This design was run with modified .lib files in place of the original ASAP7 PDK's. Gate delays, capacitances and power were changed (see the excerpt below), so these are not the results of the original ASAP7. The PDK's .lef, .gds and wire RC files are unchanged.

### config.mk
export PLATFORM = asap7
export DESIGN_NAME = datasg_mc
export DESIGN_NICKNAME = d
export VERILOG_FILES = /design/src/rtl/datasg_mc_pkg.sv /design/src/rtl/datasg_region_tracker.sv /design/src/rtl/datasg_mc.sv
export SDC_FILE = /design/constraint.sdc
export NUM_CORES = 1
export LEC_CHECK = 0
export BUFFER_PORTS_ARGS = -buffer_cell BUFx4_ASAP7_75t_R
export CAP_MARGIN = 20
export CORE_UTILIZATION = 35
export CORNER = TC
export DETAILED_ROUTE_END_ITERATION = 10
export PLACE_DENSITY_LB_ADDON = 0.25
export SLEW_MARGIN = 20
export SYNTH_ARGS = -nofsm -noshare
export SYNTH_HDL_FRONTEND = slang
export SYNTH_SLANG_ARGS = --single-unit
export TC_NLDM_LIB_FILES = /design/modified/asap7sc7p5t_AO_RVT_TT_nldm_211120.lib /design/modified/asap7sc7p5t_INVBUF_RVT_TT_nldm_220122.lib /design/modified/asap7sc7p5t_OA_RVT_TT_nldm_211120.lib /design/modified/asap7sc7p5t_SIMPLE_RVT_TT_nldm_211120.lib /design/modified/asap7sc7p5t_SEQ_RVT_TT_nldm_220123.lib
export TNS_END_PERCENT = 20
### constraint.sdc
# times in ps, capacitances in fF
create_clock -name clk -period 1702 [get_ports clk]
set_clock_uncertainty 15 [all_clocks]
set_input_delay 0 -clock clk [delete_from_list [all_inputs] [get_ports clk]]
set_output_delay 0 -clock clk [all_outputs]
set_load 2 [all_outputs]
### src/rtl/datasg_mc_pkg.sv
// Shared definitions for the scatter/gather SRAM write controller:
// state encoding, header field offsets and region sizing.
package datasg_mc_pkg;

   typedef enum logic [1:0] {
      ST_IDLE  = 2'd0,
      ST_WRITE = 2'd1,
      ST_DROP  = 2'd2
   } sg_state_e;

   localparam int DES_LSB = 0;

   function automatic int pri_lsb(input int des_w);
      return des_w;
   endfunction

   function automatic int len_lsb(input int des_w, input int pri_w);
      return des_w + pri_w;
   endfunction

   // Words per destination region: the SRAM is split evenly across ports.
   function automatic int region_words(input int addr_w, input int des_w);
      return 1 << (addr_w - des_w);
   endfunction

endpackage

### src/rtl/datasg_region_tracker.sv
// Per-port write pointer and occupancy bookkeeping for the SRAM regions.
module datasg_region_tracker
   import datasg_mc_pkg::*;
#(
   parameter int AW = 12,
   parameter int DW = 4,
   parameter int LW = 8
) (
   input  logic             clk,
   input  logic             rst,
   input  logic             rsv_valid_i,
   input  logic [DW-1:0]    rsv_port_i,
   input  logic [LW-1:0]    rsv_len_i,
   input  logic             adv_valid_i,
   input  logic [DW-1:0]    adv_port_i,
   input  logic             rel_valid_i,
   input  logic [DW-1:0]    rel_port_i,
   input  logic [DW-1:0]    occ_port_i,
   output logic [AW-DW:0]   occ_o,
   input  logic [DW-1:0]    wptr_port_i,
   output logic [AW-DW-1:0] wptr_o
);

   localparam int WW = AW - DW;
   localparam int OW = WW + 1;
   localparam int NP = 1 << DW;

   logic [WW-1:0] wptr_q [NP];
   logic [OW-1:0] occ_q  [NP];
   logic [OW-1:0] rsv_amt_s;

   // Admission guarantees L fits in the region, so truncation never loses bits.
   assign rsv_amt_s = OW'(rsv_len_i);
   assign occ_o     = occ_q[occ_port_i];
   assign wptr_o    = wptr_q[wptr_port_i];

   // Pointer advance wraps naturally within the region; release at zero is ignored.
   always_ff @(posedge clk or posedge rst) begin
      if (rst) begin
         for (int p = 0; p < NP; p++) begin
            wptr_q[p] <= '0;
            occ_q[p]  <= '0;
         end
      end else begin
         for (int p = 0; p < NP; p++) begin
            if (adv_valid_i && (adv_port_i == DW'(p))) begin
               wptr_q[p] <= wptr_q[p] + WW'(1);
            end
            occ_q[p] <= occ_q[p]
                      + ((rsv_valid_i && (rsv_port_i == DW'(p))) ? rsv_amt_s : OW'(0))
                      - ((rel_valid_i && (rel_port_i == DW'(p)) && (occ_q[p] != OW'(0)))
                         ? OW'(1) : OW'(0));
         end
      end
   end

endmodule

### src/rtl/datasg_mc.sv
// Header-driven SRAM write controller: admits packets into per-port regions,
// issues one arbitrated write per payload word, and drops packets that do not fit.
module datasg_mc
   import datasg_mc_pkg::*;
#(
   parameter int SG_DATA_WIDTH     = 64,
   parameter int SG_ADDRESS_WIDTH  = 12,
   parameter int SG_DES_WIDTH      = 4,
   parameter int SG_PRIORITY_WIDTH = 3,
   parameter int SG_LEN_WIDTH      = 8
) (
   input  logic                         clk,
   input  logic                         rst,
   input  logic [SG_DATA_WIDTH-1:0]     data_in,
   input  logic                         in_valid,
   output logic                         in_ready,
   output logic                         request,
   input  logic                         grant,
   output logic [SG_PRIORITY_WIDTH-1:0] wr_priority,
   output logic [SG_DES_WIDTH-1:0]      des_port,
   output logic [SG_ADDRESS_WIDTH-1:0]  address_write,
   output logic [SG_DATA_WIDTH-1:0]     data_write,
   input  logic                         release_valid,
   input  logic [SG_DES_WIDTH-1:0]      release_port,
   output logic [15:0]                  drop_cnt,
   output logic                         busy
);

   localparam int PRI_LSB = pri_lsb(SG_DES_WIDTH);
   localparam int LEN_LSB = len_lsb(SG_DES_WIDTH, SG_PRIORITY_WIDTH);
   localparam int R_WORDS = region_words(SG_ADDRESS_WIDTH, SG_DES_WIDTH);
   localparam int WW      = SG_ADDRESS_WIDTH - SG_DES_WIDTH;

   sg_state_e                    state_q, state_d;
   logic [SG_DES_WIDTH-1:0]      port_q, port_d, oport_q, oport_d;
   logic [SG_PRIORITY_WIDTH-1:0] pri_q, pri_d, opri_q, opri_d;
   logic [SG_LEN_WIDTH-1:0]      remain_q, remain_d;
   logic                         request_q, request_d;
   logic [SG_ADDRESS_WIDTH-1:0]  addr_q, addr_d;
   logic [SG_DATA_WIDTH-1:0]     data_q, data_d;
   logic [15:0]                  drop_cnt_q, drop_cnt_d;

   logic [SG_DES_WIDTH-1:0]      hdr_port_s;
   logic [SG_PRIORITY_WIDTH-1:0] hdr_pri_s;
   logic [SG_LEN_WIDTH-1:0]      hdr_len_s;
   logic [WW:0]                  occ_s;
   logic [WW-1:0]                wptr_s;
   logic                         fits_s, accept_s, in_ready_s, rsv_s, adv_s;

   assign hdr_port_s = data_in[DES_LSB +: SG_DES_WIDTH];
   assign hdr_pri_s  = data_in[PRI_LSB +: SG_PRIORITY_WIDTH];
   assign hdr_len_s  = data_in[LEN_LSB +: SG_LEN_WIDTH];
   // Admission uses the occupancy before any same-cycle release.
   assign fits_s     = (32'(hdr_len_s) + 32'(occ_s)) <= 32'(R_WORDS);
   assign accept_s   = in_valid && in_ready_s;

   datasg_region_tracker #(
      .AW (SG_ADDRESS_WIDTH),
      .DW (SG_DES_WIDTH),
      .LW (SG_LEN_WIDTH)
   ) u_tracker (
      .clk         (clk),
      .rst         (rst),
      .rsv_valid_i (rsv_s),
      .rsv_port_i  (hdr_port_s),
      .rsv_len_i   (hdr_len_s),
      .adv_valid_i (adv_s),
      .adv_port_i  (port_q),
      .rel_valid_i (release_valid),
      .rel_port_i  (release_port),
      .occ_port_i  (hdr_port_s),
      .occ_o       (occ_s),
      .wptr_port_i (port_q),
      .wptr_o      (wptr_s)
   );

   // Next-state and output-register loading; the pending write is held until grant.
   always_comb begin
      state_d    = state_q;
      port_d     = port_q;
      pri_d      = pri_q;
      remain_d   = remain_q;
      request_d  = request_q && !grant;
      addr_d     = addr_q;
      data_d     = data_q;
      opri_d     = opri_q;
      oport_d    = oport_q;
      drop_cnt_d = drop_cnt_q;
      in_ready_s = 1'b1;
      rsv_s      = 1'b0;
      adv_s      = 1'b0;
      case (state_q)
         ST_IDLE: begin
            if (accept_s && (hdr_len_s != '0)) begin
               port_d   = hdr_port_s;
               pri_d    = hdr_pri_s;
               remain_d = hdr_len_s;
               if (fits_s) begin
                  state_d = ST_WRITE;
                  rsv_s   = 1'b1;
               end else begin
                  state_d = ST_DROP;
                  if (drop_cnt_q != 16'hFFFF) begin
                     drop_cnt_d = drop_cnt_q + 16'd1;
                  end else begin
                     drop_cnt_d = drop_cnt_q;
                  end
               end
            end else begin
               state_d = ST_IDLE;
            end
         end
         ST_WRITE: begin
            in_ready_s = !request_q || grant;
            if (accept_s) begin
               request_d = 1'b1;
               addr_d    = {port_q, wptr_s};
               data_d    = data_in;
               opri_d    = pri_q;
               oport_d   = port_q;
               adv_s     = 1'b1;
               remain_d  = remain_q - SG_LEN_WIDTH'(1);
               if (remain_q == SG_LEN_WIDTH'(1)) begin
                  state_d = ST_IDLE;
               end else begin
                  state_d = ST_WRITE;
               end
            end else begin
               state_d = ST_WRITE;
            end
         end
         ST_DROP: begin
            if (accept_s) begin
               remain_d = remain_q - SG_LEN_WIDTH'(1);
               if (remain_q == SG_LEN_WIDTH'(1)) begin
                  state_d = ST_IDLE;
               end else begin
                  state_d = ST_DROP;
               end
            end else begin
               state_d = ST_DROP;
            end
         end
         default: begin
            state_d = ST_IDLE;
         end
      endcase
   end

   // State and output registers.
   always_ff @(posedge clk or posedge rst) begin
      if (rst) begin
         state_q    <= ST_IDLE;
         port_q     <= '0;
         pri_q      <= '0;
         remain_q   <= '0;
         request_q  <= 1'b0;
         addr_q     <= '0;
         data_q     <= '0;
         opri_q     <= '0;
         oport_q    <= '0;
         drop_cnt_q <= 16'd0;
      end else begin
         state_q    <= state_d;
         port_q     <= port_d;
         pri_q      <= pri_d;
         remain_q   <= remain_d;
         request_q  <= request_d;
         addr_q     <= addr_d;
         data_q     <= data_d;
         opri_q     <= opri_d;
         oport_q    <= oport_d;
         drop_cnt_q <= drop_cnt_d;
      end
   end

   assign in_ready      = in_ready_s;
   assign request       = request_q;
   assign wr_priority   = opri_q;
   assign des_port      = oport_q;
   assign address_write = addr_q;
   assign data_write    = data_q;
   assign drop_cnt      = drop_cnt_q;
   assign busy          = (state_q != ST_IDLE) || request_q;

endmodule
### asap7_excerpts/config.mk
# Excerpt of asap7/config.mk
# The design's config.mk overrides what is set with ?=.
export DONT_USE_CELLS          = *x1p*_ASAP7* *xp*_ASAP7*
export DONT_USE_CELLS          += SDF* ICG*
export MIN_ROUTING_LAYER       ?= M2
export MIN_CLK_ROUTING_LAYER   ?= M4
export MAX_ROUTING_LAYER       ?= M7
### asap7_excerpts/tech.lef
# Excerpt of asap7/lef/asap7_tech_1x_201209.lef
LAYER M2
  TYPE ROUTING ;
  DIRECTION HORIZONTAL ;
  WIDTH 0.018 ;
  PITCH 0.045 0.036 ;
END M2
LAYER M3
  TYPE ROUTING ;
  DIRECTION VERTICAL ;
  PITCH 0.036 ;
  WIDTH 0.018 ;
END M3
LAYER M4
  TYPE ROUTING ;
  DIRECTION HORIZONTAL ;
  PITCH 0.048 ;
  WIDTH 0.024 ;
END M4
LAYER M5
  TYPE ROUTING ;
  DIRECTION VERTICAL ;
  PITCH 0.048 ;
  WIDTH 0.024 ;
END M5
LAYER M6
  TYPE ROUTING ;
  DIRECTION HORIZONTAL ;
  PITCH 0.064 ;
  WIDTH 0.032 ;
END M6
LAYER M7
  TYPE ROUTING ;
  DIRECTION VERTICAL ;
  PITCH 0.064 ;
  WIDTH 0.032 ;
  TYPE ROUTING ;
  DIRECTION VERTICAL ;
END M7
# Excerpt of asap7/lef/asap7sc7p5t_28_R_1x_220121a.lef
SITE asap7sc7p5t
  CLASS CORE ;
  SIZE 0.054 BY 0.270 ;
END asap7sc7p5t
### asap7_excerpts/setRC.tcl
# Excerpt of asap7/setRC.tcl
# Resistance in kohm and capacitance in fF, per um of wire. Final timing uses extracted values instead.
set_layer_rc -layer M2 -resistance 4.62311E-02 -capacitance 1.84542E-01
set_layer_rc -layer M3 -resistance 3.63251E-02 -capacitance 1.53955E-01
set_layer_rc -layer M4 -resistance 2.03083E-02 -capacitance 1.89434E-01
set_layer_rc -layer M5 -resistance 1.93005E-02 -capacitance 1.71593E-01
set_layer_rc -layer M6 -resistance 1.18619E-02 -capacitance 1.76146E-01
set_layer_rc -layer M7 -resistance 1.25311E-02 -capacitance 1.47030E-01
set_wire_rc -signal -resistance 3.23151E-02 -capacitance 1.73323E-01
set_wire_rc -clock -resistance 5.13971E-02 -capacitance 1.44549E-01
### asap7_excerpts/modified/cells.lib
/* modified .lib: these are not the original PDK's values */
/* Excerpt of the modified library that the flow read. Cells: for some kinds of gate, the type with
   the most total area after synthesis (run 1). It also covers part of the worst setup path after
   synthesis (run 1). Delay tables are given for some arcs of that path, cut to the rows and columns
   near its slews and loads. Of an arc's conditions, only those that set its delay on the path are
   kept. The other tables are samples, cut to their first index points. Units and nominal
   conditions, the same in each file, are given once. Other cells, attributes and tables are
   omitted. */
/* /design/modified/asap7sc7p5t_AO_RVT_TT_nldm_211120.lib (modified) */
library (asap7sc7p5t_AO_RVT_TT_nldm_211120) {
  delay_model : table_lookup;
  capacitive_load_unit (1,ff);
  leakage_power_unit : "1pW";
  time_unit : "1ps";
  voltage_unit : "1V";
  nom_voltage : 0.7;
  lu_table_template (delay_template_7x7_x1) {
    variable_1 : input_net_transition;
    variable_2 : total_output_net_capacitance;
  }
  cell (AO21x1_ASAP7_75t_R) {
    area : 0.08748;
    leakage_power () {
      value : 326.386;
    }
    pin (Y) {
      direction : output;
      function : "(A1 * A2) + (B)";
      max_capacitance : 46.08;
    }
    pin (A1) {
      direction : input;
      capacitance : 0.517103;
    }
    pin (A2) {
      direction : input;
      capacitance : 0.530119;
    }
    pin (B) {
      direction : input;
      capacitance : 0.530785;
    }
  }
  cell (AO32x1_ASAP7_75t_R) {
    area : 0.11664;
    pin (Y) {
      direction : output;
      function : "(A1 * A2 * A3) + (B1 * B2)";
      max_capacitance : 46.08;
      timing () {
        related_pin : "B2";
        timing_sense : positive_unate;
        timing_type : combinational;
        when : "(A1 * A2 * !A3 * B1)";
        cell_fall (delay_template_7x7_x1) {
          index_1 ("5, 10");
          index_2 ("0.72, 1.44, 2.88");
          values ( \
            "21.481, 24.0853, 28.3642", \
            "22.5867, 25.1666, 29.4751" \
          );
        }
      }
    }
    pin (A1) {
      direction : input;
      capacitance : 0.467231;
    }
    pin (A2) {
      direction : input;
      capacitance : 0.387691;
    }
    pin (A3) {
      direction : input;
      capacitance : 0.432754;
    }
    pin (B1) {
      direction : input;
      capacitance : 0.412037;
    }
    pin (B2) {
      direction : input;
      capacitance : 0.373054;
    }
  }
}
/* /design/modified/asap7sc7p5t_INVBUF_RVT_TT_nldm_220122.lib (modified) */
library (asap7sc7p5t_INVBUF_RVT_TT_nldm_211120) {
  lu_table_template (delay_template_7x7_x1) {
    variable_1 : input_net_transition;
    variable_2 : total_output_net_capacitance;
  }
  cell (BUFx2_ASAP7_75t_R) {
    area : 0.0729;
    leakage_power () {
      value : 263.302;
    }
    pin (Y) {
      direction : output;
      function : "A";
      max_capacitance : 92.16;
      timing () {
        related_pin : "A";
        timing_sense : positive_unate;
        timing_type : combinational;
        cell_rise (delay_template_7x7_x1) {
          index_1 ("5, 10, 20");
          index_2 ("1.44, 2.88, 5.76");
          values ( \
            "10.7976, 12.9117, 16.7211", \
            "11.9311, 14.0007, 17.88", \
            "13.9909, 16.0744, 19.8671" \
          );
        }
      }
    }
    pin (A) {
      direction : input;
      capacitance : 0.625106;
    }
  }
  cell (INVx1_ASAP7_75t_R) {
    area : 0.04374;
    leakage_power () {
      value : 112.038;
    }
    pin (Y) {
      direction : output;
      function : "!A";
      max_capacitance : 46.08;
      timing () {
        related_pin : "A";
        timing_sense : negative_unate;
        timing_type : combinational;
        cell_fall (delay_template_7x7_x1) {
          index_1 ("10, 20, 40");
          index_2 ("2.88, 5.76");
          values ( \
            "16.4688, 26.8056", \
            "20.4259, 30.7437", \
            "27.2874, 38.9044" \
          );
        }
      }
    }
    pin (A) {
      direction : input;
      capacitance : 0.768711;
    }
  }
}
/* /design/modified/asap7sc7p5t_OA_RVT_TT_nldm_211120.lib (modified) */
library (asap7sc7p5t_OA_RVT_TT_nldm_211120) {
  lu_table_template (delay_template_7x7_x1) {
    variable_1 : input_net_transition;
    variable_2 : total_output_net_capacitance;
  }
  cell (OA211x2_ASAP7_75t_R) {
    area : 0.11664;
    pin (Y) {
      direction : output;
      function : "(A1 * B * C) + (A2 * B * C)";
      max_capacitance : 92.16;
      timing () {
        related_pin : "B";
        timing_sense : positive_unate;
        timing_type : combinational;
        when : "(A1 * A2 * C)";
        cell_fall (delay_template_7x7_x1) {
          index_1 ("5, 10");
          index_2 ("1.44, 2.88, 5.76");
          values ( \
            "35.09, 39.0991, 45.5272", \
            "36.8354, 40.8781, 47.2683" \
          );
        }
      }
    }
    pin (A1) {
      direction : input;
      capacitance : 0.507616;
    }
    pin (A2) {
      direction : input;
      capacitance : 0.537584;
    }
    pin (B) {
      direction : input;
      capacitance : 0.409564;
    }
    pin (C) {
      direction : input;
      capacitance : 0.420632;
    }
  }
  cell (OA21x2_ASAP7_75t_R) {
    area : 0.10206;
    leakage_power () {
      value : 243.616;
    }
    pin (Y) {
      direction : output;
      function : "(A1 * B) + (A2 * B)";
      max_capacitance : 92.16;
    }
    pin (A1) {
      direction : input;
      capacitance : 0.576871;
    }
    pin (A2) {
      direction : input;
      capacitance : 0.608287;
    }
    pin (B) {
      direction : input;
      capacitance : 0.59556;
    }
  }
}
/* /design/modified/asap7sc7p5t_SIMPLE_RVT_TT_nldm_211120.lib (modified) */
library (asap7sc7p5t_SIMPLE_RVT_TT_nldm_211120) {
  lu_table_template (delay_template_7x7_x1) {
    variable_1 : input_net_transition;
    variable_2 : total_output_net_capacitance;
  }
  power_lut_template (power_template_7x7_x1) {
    variable_1 : input_transition_time;
    variable_2 : total_output_net_capacitance;
  }
  cell (AND2x2_ASAP7_75t_R) {
    area : 0.08748;
    leakage_power () {
      value : 366.976;
    }
    pin (Y) {
      direction : output;
      function : "(A * B)";
      max_capacitance : 92.16;
      timing () {
        related_pin : "B";
        timing_sense : positive_unate;
        timing_type : combinational;
        cell_rise (delay_template_7x7_x1) {
          index_1 ("10, 20, 40");
          index_2 ("1.44, 2.88");
          values ( \
            "16.6232, 19.4714", \
            "19.0312, 21.8584", \
            "23.0566, 25.953" \
          );
        }
      }
      internal_power () {
        related_pin : "B";
        rise_power (power_template_7x7_x1) {
          index_1 ("5, 10, 20");
          index_2 ("1.44, 2.88, 5.76");
          values ( \
            "0.12607, 0.131777, 0.137622", \
            "0.123635, 0.12928, 0.135258", \
            "0.119249, 0.122525, 0.127738" \
          );
        }
      }
    }
    pin (A) {
      direction : input;
      capacitance : 0.434993;
    }
    pin (B) {
      direction : input;
      capacitance : 0.47369;
    }
  }
  cell (MAJx2_ASAP7_75t_R) {
    area : 0.13122;
    leakage_power () {
      value : 430.644;
    }
    pin (Y) {
      direction : output;
      function : "(A * B) + (A * C) + (B * C)";
      max_capacitance : 92.16;
      timing () {
        related_pin : "C";
        timing_sense : positive_unate;
        timing_type : combinational;
        when : "(!A * B)";
        cell_fall (delay_template_7x7_x1) {
          index_1 ("10, 20, 40, 80");
          index_2 ("1.44, 2.88");
          values ( \
            "19.5346, 21.9525", \
            "21.4921, 23.9106", \
            "25.0388, 27.4496", \
            "30.3559, 32.8784" \
          );
        }
      }
    }
    pin (A) {
      direction : input;
      capacitance : 0.543832;
    }
    pin (B) {
      direction : input;
      capacitance : 1.02622;
    }
    pin (C) {
      direction : input;
      capacitance : 0.872699;
    }
  }
  cell (NAND2x1_ASAP7_75t_R) {
    area : 0.08748;
    leakage_power () {
      value : 150.539;
    }
    pin (Y) {
      direction : output;
      function : "(!A) + (!B)";
      max_capacitance : 46.08;
      timing () {
        related_pin : "A";
        timing_sense : negative_unate;
        timing_type : combinational;
        cell_rise (delay_template_7x7_x1) {
          index_1 ("5, 10, 20");
          index_2 ("0.72, 1.44");
          values ( \
            "6.4338, 8.27161", \
            "7.49735, 9.39548", \
            "9.76543, 11.6278" \
          );
        }
      }
    }
    pin (A) {
      direction : input;
      capacitance : 1.02979;
    }
    pin (B) {
      direction : input;
      capacitance : 1.02994;
    }
  }
  cell (NOR2x1_ASAP7_75t_R) {
    area : 0.08748;
    leakage_power () {
      value : 145.251;
    }
    pin (Y) {
      direction : output;
      function : "(!A * !B)";
      max_capacitance : 46.08;
      timing () {
        related_pin : "A";
        timing_sense : negative_unate;
        timing_type : combinational;
        cell_rise (delay_template_7x7_x1) {
          index_1 ("5, 10, 20");
          index_2 ("0.72, 1.44, 2.88");
          values ( \
            "10.9205, 14.2217, 20.7252", \
            "12.6897, 16.017, 22.5543", \
            "15.4987, 19.2011, 25.7735" \
          );
        }
      }
    }
    pin (A) {
      direction : input;
      capacitance : 0.991346;
    }
    pin (B) {
      direction : input;
      capacitance : 1.00701;
    }
  }
  cell (OR2x2_ASAP7_75t_R) {
    area : 0.08748;
    leakage_power () {
      value : 249.309;
    }
    pin (Y) {
      direction : output;
      function : "(A) + (B)";
      max_capacitance : 92.16;
    }
    pin (A) {
      direction : input;
      capacitance : 0.476314;
    }
    pin (B) {
      direction : input;
      capacitance : 0.489518;
    }
  }
  cell (OR3x1_ASAP7_75t_R) {
    area : 0.08748;
    pin (Y) {
      direction : output;
      function : "(A) + (B) + (C)";
      max_capacitance : 46.08;
      timing () {
        related_pin : "C";
        timing_sense : positive_unate;
        timing_type : combinational;
        cell_fall (delay_template_7x7_x1) {
          index_1 ("10, 20, 40, 80, 160");
          index_2 ("0.72, 1.44");
          values ( \
            "20.3518, 22.8696", \
            "21.8137, 24.328", \
            "24.3953, 26.9343", \
            "28.0917, 30.7386", \
            "33.563, 36.3929" \
          );
        }
      }
    }
    pin (A) {
      direction : input;
      capacitance : 0.556018;
    }
    pin (B) {
      direction : input;
      capacitance : 0.519878;
    }
    pin (C) {
      direction : input;
      capacitance : 0.520147;
    }
  }
  cell (TIEHIx1_ASAP7_75t_R) {
    area : 0.04374;
    leakage_power () {
      value : 1.06097;
    }
    pin (H) {
      direction : output;
      function : "1";
    }
  }
  cell (XNOR2x1_ASAP7_75t_R) {
    area : 0.17496;
    pin (Y) {
      direction : output;
      function : "(A * B) + (!A * !B)";
      max_capacitance : 46.08;
      timing () {
        related_pin : "B";
        timing_sense : negative_unate;
        timing_type : combinational;
        when : "!A";
        cell_rise (delay_template_7x7_x1) {
          index_1 ("5, 10, 20");
          index_2 ("0.72, 1.44, 2.88");
          values ( \
            "11.7441, 15.1232, 21.7043", \
            "13.3432, 16.7368, 23.3453", \
            "16.2089, 19.8345, 26.44" \
          );
        }
      }
    }
    pin (A) {
      direction : input;
      capacitance : 1.54995;
    }
    pin (B) {
      direction : input;
      capacitance : 1.54668;
    }
  }
  cell (XNOR2x2_ASAP7_75t_R) {
    area : 0.16038;
    leakage_power () {
      value : 518.016;
    }
    pin (Y) {
      direction : output;
      function : "(A * B) + (!A * !B)";
      max_capacitance : 92.16;
      internal_power () {
        related_pin : "B";
        when : "!A";
        rise_power (power_template_7x7_x1) {
          index_1 ("5, 10");
          index_2 ("1.44, 2.88");
          values ( \
            "0.323196, 0.328369", \
            "0.320583, 0.325542" \
          );
        }
      }
    }
    pin (A) {
      direction : input;
      capacitance : 0.992108;
    }
    pin (B) {
      direction : input;
      capacitance : 0.959155;
    }
  }
}
/* /design/modified/asap7sc7p5t_SEQ_RVT_TT_nldm_220123.lib (modified) */
library (asap7sc7p5t_SEQ_RVT_TT_nldm_220123) {
  lu_table_template (delay_template_7x7) {
    variable_1 : input_net_transition;
    variable_2 : total_output_net_capacitance;
  }
  power_lut_template (passive_power_template_7x1) {
    variable_1 : input_transition_time;
  }
  cell (DFFASRHQNx1_ASAP7_75t_R) {
    area : 0.37908;
    leakage_power () {
      value : 372.236;
    }
    pin (QN) {
      direction : output;
      function : "IQN";
      max_capacitance : 46.08;
      timing () {
        related_pin : "CLK";
        timing_sense : non_unate;
        timing_type : rising_edge;
        cell_rise (delay_template_7x7) {
          index_1 ("5, 10, 20");
          index_2 ("2.88, 5.76, 11.52");
          values ( \
            "58.5014, 71.1978, 93.0483", \
            "60.0574, 72.7546, 94.6053", \
            "63.0845, 75.7773, 97.6464" \
          );
        }
      }
    }
    pin (CLK) {
      direction : input;
      capacitance : 0.435125;
      internal_power () {
        when : "(!D * !RESETN * !SETN * !QN)";
        rise_power (passive_power_template_7x1) {
          index_1 ("5, 10");
          values ( \
            "0.205601, 0.203363" \
          );
        }
      }
    }
    pin (D) {
      direction : input;
      capacitance : 0.527978;
    }
    pin (RESETN) {
      direction : input;
      capacitance : 0.695403;
    }
    pin (SETN) {
      direction : input;
      capacitance : 1.01468;
    }
    ff (IQN,IQNN) {
      clear : "!SETN";
      clocked_on : "CLK";
      next_state : "!D";
      preset : "!RESETN";
    }
  }
}
Results with the modified .lib:
# --- Word-level counts from Yosys, hierarchy flattened ---
# Cells that the tools add are included.
totals:
  wordCells: 305
  register_bits: 389
  input_bits: 73
  output_inout_bits: 102
op_classes:
  magnitude_cmp: 3
  eq_ne: 51
  mux: 56
  addsub: 51
  n_reduce_logical: 99
  n_bitwise: 3
ops:
  columns: ["op", "count"]
  rows:
  - ["$mux W8", 20]
  - ["$add A9 B9 Y9", 16]
  - ["$reduce_bool A9 Y1", 16]
  - ["$sub A9 B9 Y9", 16]
  - ["$add A8 B1 Y8 const B", 16]
  - ["$eq A4 B4 Y1 const B", 24]
  - ["$logic_and A1 B1 Y1", 67]
  - ["$eq A4 B3 Y1 const B", 12]
  - ["$bmux W9 S4", 1]
  - ["$bmux W8 S4", 1]
  - ["$mux W1", 25]
  - ["$eq A4 B2 Y1 const B", 6]
  - ["$mux W9", 2]
  - ["$add A16 B1 Y16 const B", 1]
  - ["$ne A16 B16 Y1 const B", 1]
  - ["$pmux W8 S2", 1]
  - ["$eq A4 B1 Y1 const B", 3]
  - ["$logic_not A4 Y1", 3]
  - ["$add A8 B9 Y10", 1]
  - ["$ge A5 B5 Y1 const B", 2]
  - ["$le A10 B9 Y1 const B", 1]
  - ["$mux W2", 5]
  - ["$not A4 Y5", 2]
  - ["$eq A8 B1 Y1 const B", 1]
  - ["16 further kinds", 20]

# --- Longest topological paths before layout ---
# Gate-level depths: netlist (run 1).
logic_depth:
  ltp_word: 13
  ltp_mapped: 41
  mapped_depth_nobuf: 33

# --- Cells and area by module ---
# Synthesis (run 1) repeated with hierarchy kept, for this count alone.
hier_totals:
  cells_unflattened: 3228
  area_unflattened_um2: 435.534
by_module_without_submodules:
  columns: ["module", "seq_area_each_um2", "instances", "cells_per_inst", "area_each_um2"]
  rows:
  - ["datasg_region_tracker", 103.110, 1, 2660, 353.171]
  - ["datasg_mc", 42.836, 1, 568, 82.362]

# --- Least setup slack after synthesis (run 1) ---
# OpenSTA, ideal clock, no wires.
synth_path:
  path_kind: "reg2reg"
  from: "register u_tracker.occ_q[65] (netlist name)"
  to: "register u_tracker.occ_q[25] (netlist name)"
  path_slack_ps: 764.4
  setup_ps: 24.4
  required_ps: 1662.6
  t_arrival_ps: 898.1
  stages_incl_launch_ff: 36
  path_buffers: 5
  period_less_slack_ps: 937.6
  path_cell_list: "DFFASRHQNx1 INVx1 OA211x2 OR3x1 AND4x1 INVx1 FAx1 OR3x1 OA22x2 OA211x2 OA33x2 MAJx2 MAJx2 FAx1 NOR3x1 OR3x1 OR4x1 OR5x1 OAI21x1 BUFx2 BUFx2 BUFx2 BUFx2 BUFx2 AND2x2 AND4x1 FAx1 INVx1 FAx1 MAJx2 AO32x1 OA31x2 MAJx2 OR3x1 OA211x2 XNOR2x1"
synth_between:
  elab_chain_cells: 12
synth_rtl:
  columns: ["element", "line", "source"]
  rows:
  - ["start: declaration", "datasg_region_tracker.sv:29", "logic [OW-1:0] occ_q [NP];"]
  - ["start signal: indexed assignment", "datasg_region_tracker.sv:49", "occ_q[p] <= occ_q[p]"]
  - ["$bmux W9 S4", "datasg_region_tracker.sv:34", "assign occ_o = occ_q[occ_port_i];"]
  - ["$mux W9 (not written as such) (2 in a row)", "datasg_region_tracker.sv:34", null]
  - ["$add A8 B9 Y10", "datasg_mc.sv:54", "assign fits_s = (32'(hdr_len_s) + 32'(occ_s)) <= 32'(R_WORDS);"]
  - ["$le A10 B9 Y1", "datasg_mc.sv:54", null]
  - ["$mux W1", "datasg_mc.sv:98", "if (fits_s) begin"]
  - ["$mux W1", "datasg_mc.sv:94", "if (accept_s && (hdr_len_s != '0)) begin"]
  - ["$mux W1", "datasg_mc.sv:92", "case (state_q)"]
  - ["$logic_and A1 B1 Y1", "datasg_region_tracker.sv:50", "+ ((rsv_valid_i && (rsv_port_i == DW'(p))) ? rsv_amt_s : OW'(0))"]
  - ["$mux W8", "datasg_region_tracker.sv:50", null]
  - ["$add A9 B9 Y9", "datasg_region_tracker.sv:50", null]
  - ["$sub A9 B9 Y9", "datasg_region_tracker.sv:51", "- ((rel_valid_i && (rel_port_i == DW'(p)) && (occ_q[p] != OW'(0)))"]
# No other way between the ends. The select of a mux whose other input is x is not followed.
# A chain may end at the register's enable or synchronous reset.

# --- Final worst setup path (run 1) ---
layout_path:
  from: "register u_tracker.occ_q[136] (netlist name)"
  to: "register u_tracker.occ_q[16] (netlist name)"
# Same word-level chain as after synthesis.

# --- Use of the excerpt's cells after synthesis (run 1) ---
synth_cells_by_type:
  columns: ["cell", "count", "total_area_um2"]
  rows:
  - ["DFFASRHQNx1", 385, 145.946]
  - ["XNOR2x2", 212, 34.001]
  - ["AND2x2", 199, 17.409]
  - ["OA21x2", 167, 17.044]
  - ["AO21x1", 181, 15.834]
  - ["NAND2x1", 171, 14.959]
  - ["INVx1", 328, 14.347]
  - ["OR2x2", 153, 13.384]
  - ["OA211x2", 106, 12.364]
  - ["OR3x1", 132, 11.547]
  - ["BUFx2", 152, 11.081]
  - ["MAJx2", 79, 10.366]
  - ["NOR2x1", 89, 7.786]
  - ["AO32x1", 23, 2.683]
  - ["XNOR2x1", 7, 1.225]
  - ["TIEHIx1", 1, 0.044]
  - ["other types (30)", 766, 98.313]
  - ["total", 3151, 428.331]

# --- Worst setup path after synthesis (run 1), arc by arc ---
# OpenSTA, ideal clock, no wires.
synth_path_start:
  path_kind: "reg2reg"
  launch_clk_at_ps: 0.0
synth_arcs:
  columns: ["cell", "pins", "edges", "in_slew_ps", "fanout", "load_cap_fF", "arc_delay_ps"]
  rows:
  - ["DFFASRHQNx1", "CLK->QN", "rise->rise", 0.0, 6, 3.27, 58.7]
  - ["INVx1", "A->Y", "rise->fall", 38.3, 6, 5.07, 35.5]
  - ["OA211x2", "A2->Y", "fall->fall", 44.7, 1, 0.52, 41.2]
  - ["OR3x1", "C->Y", "fall->fall", 12.4, 1, 0.50, 19.9]
  - ["AND4x1", "D->Y", "fall->fall", 7.4, 3, 3.34, 20.6]
  - ["INVx1", "A->Y", "fall->rise", 20.1, 1, 1.82, 18.7]
  - ["FAx1", "B->CON", "rise->fall", 23.0, 6, 3.96, 27.5]
  - ["OR3x1", "C->Y", "fall->fall", 41.9, 1, 0.52, 23.9]
  - ["OA22x2", "B1->Y", "fall->fall", 8.2, 1, 0.40, 24.3]
  - ["OA211x2", "B->Y", "fall->fall", 8.6, 1, 0.61, 34.0]
  - ["OA33x2", "B3->Y", "fall->fall", 12.7, 2, 2.42, 41.0]
  - ["MAJx2", "C->Y", "fall->fall", 20.6, 1, 0.87, 20.6]
  - ["(+12 left out)", null, null, null, null, null, null]
  - ["AND2x2", "B->Y", "rise->rise", 16.1, 4, 1.86, 18.9]
  - ["AND4x1", "B->Y", "rise->rise", 10.9, 1, 1.82, 27.8]
  - ["FAx1", "B->CON", "rise->fall", 19.0, 4, 2.66, 21.5]
  - ["INVx1", "A->Y", "fall->rise", 31.2, 1, 1.82, 22.3]
  - ["FAx1", "B->CON", "rise->fall", 26.4, 4, 3.29, 25.6]
  - ["MAJx2", "C->Y", "fall->fall", 37.2, 1, 0.37, 22.7]
  - ["AO32x1", "B2->Y", "fall->fall", 6.5, 1, 0.92, 22.5]
  - ["OA31x2", "A2->Y", "fall->fall", 10.0, 2, 1.86, 26.2]
  - ["MAJx2", "C->Y", "fall->fall", 14.8, 3, 2.59, 22.4]
  - ["OR3x1", "C->Y", "fall->fall", 11.2, 1, 0.40, 19.4]
  - ["OA211x2", "B->Y", "fall->fall", 6.9, 1, 1.55, 36.0]
  - ["XNOR2x1", "B->Y", "fall->rise", 16.0, 1, 0.53, 14.1]
synth_path_end:
  t_arrival_ps: 898.1
  required_ps: 1662.6
  path_slack_ps: 764.4

Results with the modified .lib:
==> impl_metrics.tcl, run 1 <==
set metrics [dict create \
    run_status "finished clean" \
    clkSinkCount 385 \
    synth_cells 3151 \
    io_pins 175 \
    routed.top_layer "M5" \
    rrSetupSlack_ps 585 \
    place_area_um2 462 \
    max_freq_mhz 895 \
    nets 4102 \
    setup_tns_ps 0 \
    grt_pass1_vias 29044 \
    die-width_um 37.0 \
    layout_commonest_cell "BUFx2" \
    synthArstFlopShare_pct 100 \
    rsz0062_at_grt "false" \
    power.total_mw 1.75 \
    place_hpwl_um 7480 \
    ys_ff_latch 385 \
    drv_slew 0 \
    p_sw_mw 0.786 \
    clkPwrFrac_pct 9.4 \
    cts_inserted_buffers 23 \
    ys_types 46 \
    ir_drop_mv 1.26 \
    dr_wl_m4_um 1260 \
    core_area_um2 1220 \
    synth_top_cell_by_area "DFFASRHQNx1" \
    cp_max_fo 47 \
    rr_endpoint "u_tracker.occ_q[16]" \
    hold_end "state_q[0]" \
    clock_latency_ps 66 \
    area_growth_pct 17.0 \
    place_ws_ps 521 \
    cp_slowest_cell "OAI21x1" \
    htreeDepth 1 \
    vias 33403 \
    yosysWarnings 1 \
    worstPathRequired_ps 1732 \
    pwr-share-seq_pct 26.0 \
    worstPathArrival_ps 1148 \
    synth.top_cells.by_area "DFFASRHQNx1 (34%), XNOR2x2 (7.9%), XOR2x2 (5.3%)" \
    grtUsageTotal_pct 9.78 \
    drt_pass1_iterations 4 \
    synth_top_flop_cell "DFFASRHQNx1" \
    rows 129 \
    layout.cells.non_filler 4333 \
    leakage_nw 686 \
    routed_wl_um 11400 \
    crit_path_start_kind "register" \
    final_cell_mix "BUFx2 (408), DFFASRHQNx1 (385), TIEHIx1 (385), INVx1 (329), XNOR2x2 (212)" \
    r2r_cells 34 \
    start_util_pct 35.2 \
    netlist.area_leader.share_pct 34.1 \
    end_kind "register" \
    cts_buffer_depth 3 \
    grt_overflow_total 0 \
    cts_tree "done" \
    antennaDiodeCount 0 \
    p_int_mw 0.968 \
    gp_congestion 0.592 \
    dpl.cell_count 3885 \
    cpPeakStageDelay_ps 93 \
    root_buffer "BUFx8" \
    period_minus_slack_ps 1117 \
    dieArea_um2 1370 \
    io_buffers 174 \
    powerDensity_nw_per_um2 3500 \
    wire_per_inst_um 2.63 \
    grt_max_degree 193 \
    drt_iter0_drc 772 \
    holdPathStages 6 \
    via_per_inst 7.71 \
    postCtsSetupRepairBufs 0 \
    timing_worst_setup_path_type "reg -> reg" \
    wl_m2_um 4560 \
    cap_violations 0 \
    worst_slack_ps 585 \
    drive_above_1_share_pct 43.7 \
    swShare_pct 44.8 \
    final_antenna_net_count 0 \
    hold_start "in_valid" \
    n_fill_cell 5921 \
    grt_pass1_wl_um 16900 \
    clk_pin_slew_ps 11 \
    avgSynthCellArea_um2 0.136 \
    yosysSeqAreaShare_pct 34.1 \
    hold_violations 0 \
    wl_m3_um 5390 \
    tightest_slew_ps 255 \
    synth.cell_area_um2 428 \
    r2r-start "u_tracker.occ_q[136]" \
    max_slew_margin_pct 20.2 \
    stdcell_area_um2 501 \
    drc 0 \
    comb_power_share_pct 64.6 \
    fin_crit_sh_pct 65.7 \
    hold_path.class "in -> reg" \
    die_y_um 37.0 \
    setup_viol 0 \
]
power by group through the flow:
stage | clock network, mW | registers, mW | logic [mW]
2_1_floorplan | 0 | 0.430 | 0.977
3_3_place_gp | 0 | 0.458 | 1.09
3_5_place_dp | 0 | 0.458 | 1.10
4_1_cts | 0.168 | 0.455 | 1.13
5_1_grt | 0.176 | 0.464 | 1.19
6_report | 0.165 | 0.456 | 1.13
worst max-delay path by stage:
stage | startpoint | end | slack [ps] | cells after the start
2_1_floorplan | rst | address_write[0] | 563 | 1
3_3_place_gp | data_in[1] | u_tracker.occ_q[16] | 532 | 34
3_5_place_dp | data_in[1] | u_tracker.occ_q[16] | 521 | 34
4_1_cts | data_in[1] | u_tracker.occ_q[16] | 582 | 34
5_1_grt | u_tracker.occ_q[136] | u_tracker.occ_q[133] | 558 | 35
6_report | u_tracker.occ_q[136] | u_tracker.occ_q[16] | 585 | 34
state kept, by name (all words and copies together) (netlist names):
register / count
request: 1
port_q: 4
pri_q: 3
des_port: 4
u_tracker.wptr_q: 128
wr_priority: 3
address_write: 8
data_write: 64
state_q: 2
drop_cnt: 16
u_tracker.occ_q: 144
remain_q: 8
routing by layer:
| metal | up-vias | track usage (%) |
|---|---|---|
| M3 | 2050 | 19.4 |
| M2 | 19257 | 24.6 |
| M5 | 0 | 1.16 |
| M6 | 0 | 0 |
| M1 | 11951 | - |
| M4 | 145 | 2.61 |
| M7 | - | 0 |
worst max-delay path, delay by kind of cell (launching register included):
family                     cells  cell delay, ps
and+or+nand+nor               11             265
adders and majority gates      7             170
AOI/OAI and AO/OA             11             364
DFF                            1              79
buffers and inverters          4             134
xor gates and xnor gates       1              37
Yosys cell counts, types with 89 or more instances:
cell         count
AND2x2         199
AND3x1         185
AO21x1         181
BUFx2          152
DFFASRHQNx1    385
INVx1          328
NAND2x1        171
NOR2x1          89
OA211x2        106
OA21x2         167
OR2x2          153
OR3x1          132
XNOR2x2        212
XOR2x2         142
per-stage QoR:
step	hold WS, ps	utilization [%]
2_1_floorplan	-17.4	-
3_3_place_gp	-2.21	37.9
3_5_place_dp	-2.34	37.9
4_1_cts	0.0400	41.1
5_1_grt	3.22	41.2
6_report	5.69	41.2
cells by family (layout without fill, tap and decap cells):
logic type | after synthesis | in the layout | share of synthesized area, %
XOR/XNOR | 361 | 361 | 13.5
other | 1 | 385 | 0.0102
flip-flops | 385 | 385 | 34.1
adder cells (fa/ha/maj) | 112 | 112 | 3.99
AND/OR/NAND/NOR | 1104 | 1104 | 23.5
AO/OA/AOI/OAI | 694 | 694 | 18.6
buffers and inverters | 494 | 969 | 6.27
cell type report:
type	count	area [um2]	share of cell area, %
clock inverter	10	1.15	0.230
multi-input combinational	2271	255	51.0
tap	323	9.42	1.88
timing repair buffer	600	49.8	9.94
tie	385	16.8	3.36
sequential	385	146	29.1
inverter	330	14.5	2.90
clock buffer	29	7.84	1.57
timing repair:
item                       4_1_cts  5_1_grt
hold buffers                   406        0
resized for setup                0        0
hold endpoints to repair       231        0
setup endpoints to repair        0        0
Note: power is estimated with default switching activity, not from simulation.
==> run 2: changes to the inputs <==
clock period = 1035 ps   (was 1702 ps; I/O delays follow)
Results with the modified .lib:
==> impl_metrics.tcl, run 2 (synthesis gave the netlist of run 1 again) <==
set metrics [dict create \
    fin_crit_sh_pct 93.7 \
    place_hpwl_um 7670 \
    antennaDiodeCount 0 \
    power.total_mw 2.91 \
    cpPeakStageDelay_ps 77 \
    critical-path-top-delay-family "compound AO/OA/AOI/OAI gates" \
    grt_pass1_wl_um 17300 \
    dieArea_um2 1370 \
    wl_m2_um 4710 \
    grt_max_degree 185 \
    clk_pin_slew_ps 13 \
    grt_pass1_vias 29239 \
    cts_tree "done" \
    max_slew_margin_pct 26.4 \
    crit_path_start_kind "register" \
    grtUsageTotal_pct 10.1 \
    top_register "u_tracker.occ_q" \
    holdPathStages 8 \
    final_cell_mix "BUFx2 (426), DFFASRHQNx1 (385), TIEHIx1 (385), INVx1 (326), XNOR2x2 (212)" \
    dr_wl_m4_um 1300 \
    hold_violations 0 \
    area_growth_pct 17.6 \
    wl_m3_um 5680 \
    period_minus_slack_ps 970 \
    timing_worst_setup_path_type "reg -> reg" \
    clkSinkCount 385 \
    cts_buffer_depth 3 \
    powerDensity_nw_per_um2 5780 \
    largest_reg_flops 144 \
    ir_drop_mv 1.84 \
    end_kind "register" \
    drt_iter0_drc 817 \
    leakage_nw 694 \
    die_y_um 37.0 \
    grt_overflow_total 0 \
    routed_wl_um 11900 \
    cap_violations 0 \
    worstPathRequired_ps 1067 \
    r2r_cells 34 \
    via_per_inst 7.74 \
    setup_tns_ps 0 \
    rsz0062_at_grt "false" \
    io_buffers 174 \
    cp_max_fo 109 \
    vias 33749 \
    n_fill_cell 5883 \
    postCtsSetupRepairBufs 0 \
    layout.cells.non_filler 4358 \
    final_core_util_pct 41.4 \
    worstPathArrival_ps 1002 \
    layout_commonest_cell "BUFx2" \
    die-width_um 37.0 \
    start_util_pct 35.2 \
    wire_per_inst_um 2.72 \
    rows 129 \
    gp_congestion 0.622 \
    drv_slew 0 \
    hold_buffers 426 \
    hold_path.class "in -> reg" \
    cp.depth 34 \
    run_status "finished clean" \
    setup_viol 0 \
    drive_above_1_share_pct 44.1 \
    drc 0 \
    io_pins 175 \
    clock_latency_ps 67 \
    crit_top_cell "AO21x1" \
    nets 4125 \
    max_freq_mhz 1030 \
    final_antenna_net_count 0 \
    core_area_um2 1220 \
    path_buf_inv 3 \
    dpl.cell_count 3887 \
    root_buffer "BUFx8" \
    htreeDepth 1 \
    cts_inserted_buffers 23 \
    cp_slowest_cell "DFFASRHQNx1" \
    tightest_slew_ps 235 \
    drt_pass1_iterations 4 \
]
[run 2: changes by cell type in the layout (fill, tap and decap cells not counted), sizes merged]
cell and change:
BUF +22, CKINVDC -1, INV +4
[run 2: metrics by stage]
step / cell area, um2 / hold WS, ps / setup slack [ps]
floorplan: 445 / -17.4 / 97.4
global placement: 462 / -2.38 / 95.1
detailed placement: 462 / -2.26 / 86.1
CTS: 502 / 0.581 / 84.9
global route: 504 / 2.60 / 40.9
finish: 504 / 5.72 / 64.9
[run 2: layer usage]
metal | vias up | track usage, % | part of all wire (%)
M1 | 11997 | - | -
M2 | 19483 | 25.2 | 40
M3 | 2127 | 20.3 | 48
M4 | 140 | 2.49 | 11
M5 | 2 | 1.02 | 1.4
M6 | 0 | 0 | 0
M7 | - | 0 | 0
[run 2: power by group]
group / leakage [nW] / switching [mW] / total, mW / internal [mW]
combinational: 576 / 0.931 / 1.88 / 0.949
clock: 26.5 / 0.175 / 0.279 / 0.104
sequential: 91.1 / 0.208 / 0.751 / 0.543
total: 694 / 1.31 / 2.91 / 1.60
[run 2: final timing paths]
path,start,endpoint,slack (ps)
worst max-delay path,u_tracker.occ_q[136],u_tracker.occ_q[89],65
min in group asynchronous,rst,data_write[23],11
worst min register to register,address_write[4],address_write[4],34
worst min-delay path,data_in[6],data_write[6],6
worst max register to register,u_tracker.occ_q[136],u_tracker.occ_q[89],65
max in group asynchronous,rst,u_tracker.occ_q[121],811
[run 2: cell type report]
class | count | area (um2) | area share, %
multi-input cells | 2271 | 255 | 50.7
flip-flops and latches | 385 | 146 | 29.0
repair buffers | 623 | 52.2 | 10.4
tie cells | 385 | 16.8 | 3.34
inverters | 330 | 14.6 | 2.90
well taps | 323 | 9.42 | 1.87
clock buffers | 28 | 7.77 | 1.54
clock inverters | 13 | 1.36 | 0.269
[run 2: worst reg2reg max path, delay by kind of cell, from the launching register on]
family          cells  stage delay [ps]
compound gates     14              328
buf+inv             3               67
simple gates       12              346
flops               1               77
fa+ha+maj           5              121
==> run 3: changes to the inputs <==
CELL_PAD_IN_SITES_DETAIL_PLACEMENT = 0   (was default)
CELL_PAD_IN_SITES_GLOBAL_PLACEMENT = 1   (was default)
MAX_ROUTING_LAYER = M5   (was default)
Results with the modified .lib:
==> impl_metrics.tcl, run 3 (synthesis gave the netlist of run 1 again) <==
set metrics [dict create \
    period_minus_slack_ps 972 \
    dpl.cell_count 3892 \
    io_pins 175 \
    dr_wl_m4_um 1100 \
    top_register "u_tracker.occ_q" \
    holdPathStages 6 \
    cpPeakStageDelay_ps 79 \
    clkPwrFrac_pct 9.7 \
    powerDensity_nw_per_um2 5760 \
    tightest_slew_ps 227 \
    run_status "finished clean" \
    wl_m2_um 4880 \
    grt_pass1_wl_um 17300 \
    ir_drop_mv 2.24 \
    p_int_mw 1.59 \
    end_kind "register" \
    final_cell_mix "BUFx2 (407), DFFASRHQNx1 (385), TIEHIx1 (385), INVx1 (326), XNOR2x2 (212)" \
    hold_path.class "in -> reg" \
    layout_commonest_cell "BUFx2" \
    comb_power_share_pct 64.6 \
    pwr-share-seq_pct 25.8 \
    clk_pin_slew_ps 12 \
    n_fill_cell 6082 \
    worstPathRequired_ps 1071 \
    die_y_um 37.0 \
    io_buffers 174 \
    cts_inserted_buffers 23 \
    vias 33029 \
    hold_start "in_valid" \
    r2r_cells 34 \
    grtUsageTotal_pct 13.0 \
    largest_reg_flops 144 \
    rsz0062_at_grt "false" \
    layout.cells.non_filler 4343 \
    clkSinkCount 385 \
    p_sw_mw 1.31 \
    gp_congestion 0.653 \
    final_antenna_net_count 0 \
    grt_max_degree 200 \
    drc 0 \
    cts_buffer_depth 3 \
    crit_path_start_kind "register" \
    core_area_um2 1220 \
    antennaDiodeCount 0 \
    nets 4110 \
    setup_tns_ps 0 \
    worstPathArrival_ps 1008 \
    max_freq_mhz 1030 \
    wl_m3_um 5540 \
    drv_slew 0 \
    area_growth_pct 17.4 \
    cp_slowest_cell "DFFASRHQNx1" \
    die-width_um 37.0 \
    dieArea_um2 1370 \
    root_buffer "BUFx8" \
    place_hpwl_um 7730 \
    cp_max_fo 38 \
    crit_top_cell "MAJx2" \
    grt_pass1_vias 29020 \
    drt_iter0_drc 776 \
    start_util_pct 35.2 \
    clock_latency_ps 69 \
    routed_wl_um 11700 \
    timing_worst_setup_path_type "reg -> reg" \
    grt_overflow_total 0 \
    hold_violations 0 \
    r2r-start "u_tracker.occ_q[136]" \
    setup_viol 0 \
    drive_above_1_share_pct 43.9 \
    cts_tree "done" \
    max_slew_margin_pct 29.2 \
    rows 129 \
    swShare_pct 45.1 \
    drt_pass1_iterations 4 \
    cap_violations 0 \
    fin_crit_sh_pct 93.9 \
    via_per_inst 7.61 \
    leakage_nw 691 \
    crit_start "u_tracker.occ_q[136]" \
    htreeDepth 1 \
    wire_per_inst_um 2.69 \
]
==> run 3: worst max-delay path: cells and delay by family (launching register included) <==
kind,cells,cell delay (ps)
flops,1,79
compound gates,11,288
simple gates,10,261
buf+inv,3,68
xor+xnor,1,38
fa+ha+maj,9,189
==> run 3: through the flow <==
step	area [um2]	hold WS [ps]	utilization, %	setup slack (ps)	total power [mW]
global placement	463	-2.00	38.0	100	2.56
floorplan	445	-17.4	-	97.4	2.31
finish	503	4.06	41.3	62.9	2.90
CTS	502	0.374	41.2	72.1	2.90
detailed placement	463	-1.82	38.0	92.2	2.56
global route	503	1.19	41.3	41.3	3.02
==> run 3: power groups by stage <==
stage	Combinational (mW)	Sequential, mW	Clock (mW)
2_1_floorplan	1.61	0.703	0
3_3_place_gp	1.81	0.751	0
3_5_place_dp	1.81	0.750	0
4_1_cts	1.87	0.745	0.287
5_1_grt	1.96	0.760	0.300
6_report	1.87	0.746	0.280
==> run 3: routing by layer <==
metal	GRT usage, %	vias up	share of wire (%)
M7	-	-	0
M6	-	0	0
M5	0.997	0	1.3
M4	2.24	142	9.4
M3	20.0	1786	47
M2	25.5	19135	42
M1	-	11966	-
==> run 3: final timing paths <==
| check | slack (ps) | end |
|---|---|---|
| max | 63 | u_tracker.occ_q[133] |
| min | 4 | state_q[0] |
| max reg2reg | 63 | u_tracker.occ_q[133] |
| min reg2reg | 34 | address_write[0] |
| max in group asynchronous | 831 | u_tracker.occ_q[47] |
| min in group asynchronous | 8 | u_tracker.occ_q[4] |
==> run 3: final cells by class <==
class | instances | area, um2 | area share (%)
multi-input cells | 2271 | 255 | 50.8
flip-flops and latches | 385 | 146 | 29.0
repair buffers | 608 | 51.0 | 10.2
tie cells | 385 | 16.8 | 3.35
inverters | 330 | 14.6 | 2.90
well taps | 323 | 9.42 | 1.87
clock buffers | 24 | 7.09 | 1.41
clock inverters | 17 | 2.42 | 0.481
==> run 3: timing repair <==
item                       in CTS  in global routing
setup buffers                   0                  0
setup endpoints to repair       0                  0
hold buffers                  408                  0
hold endpoints to repair      219                  0
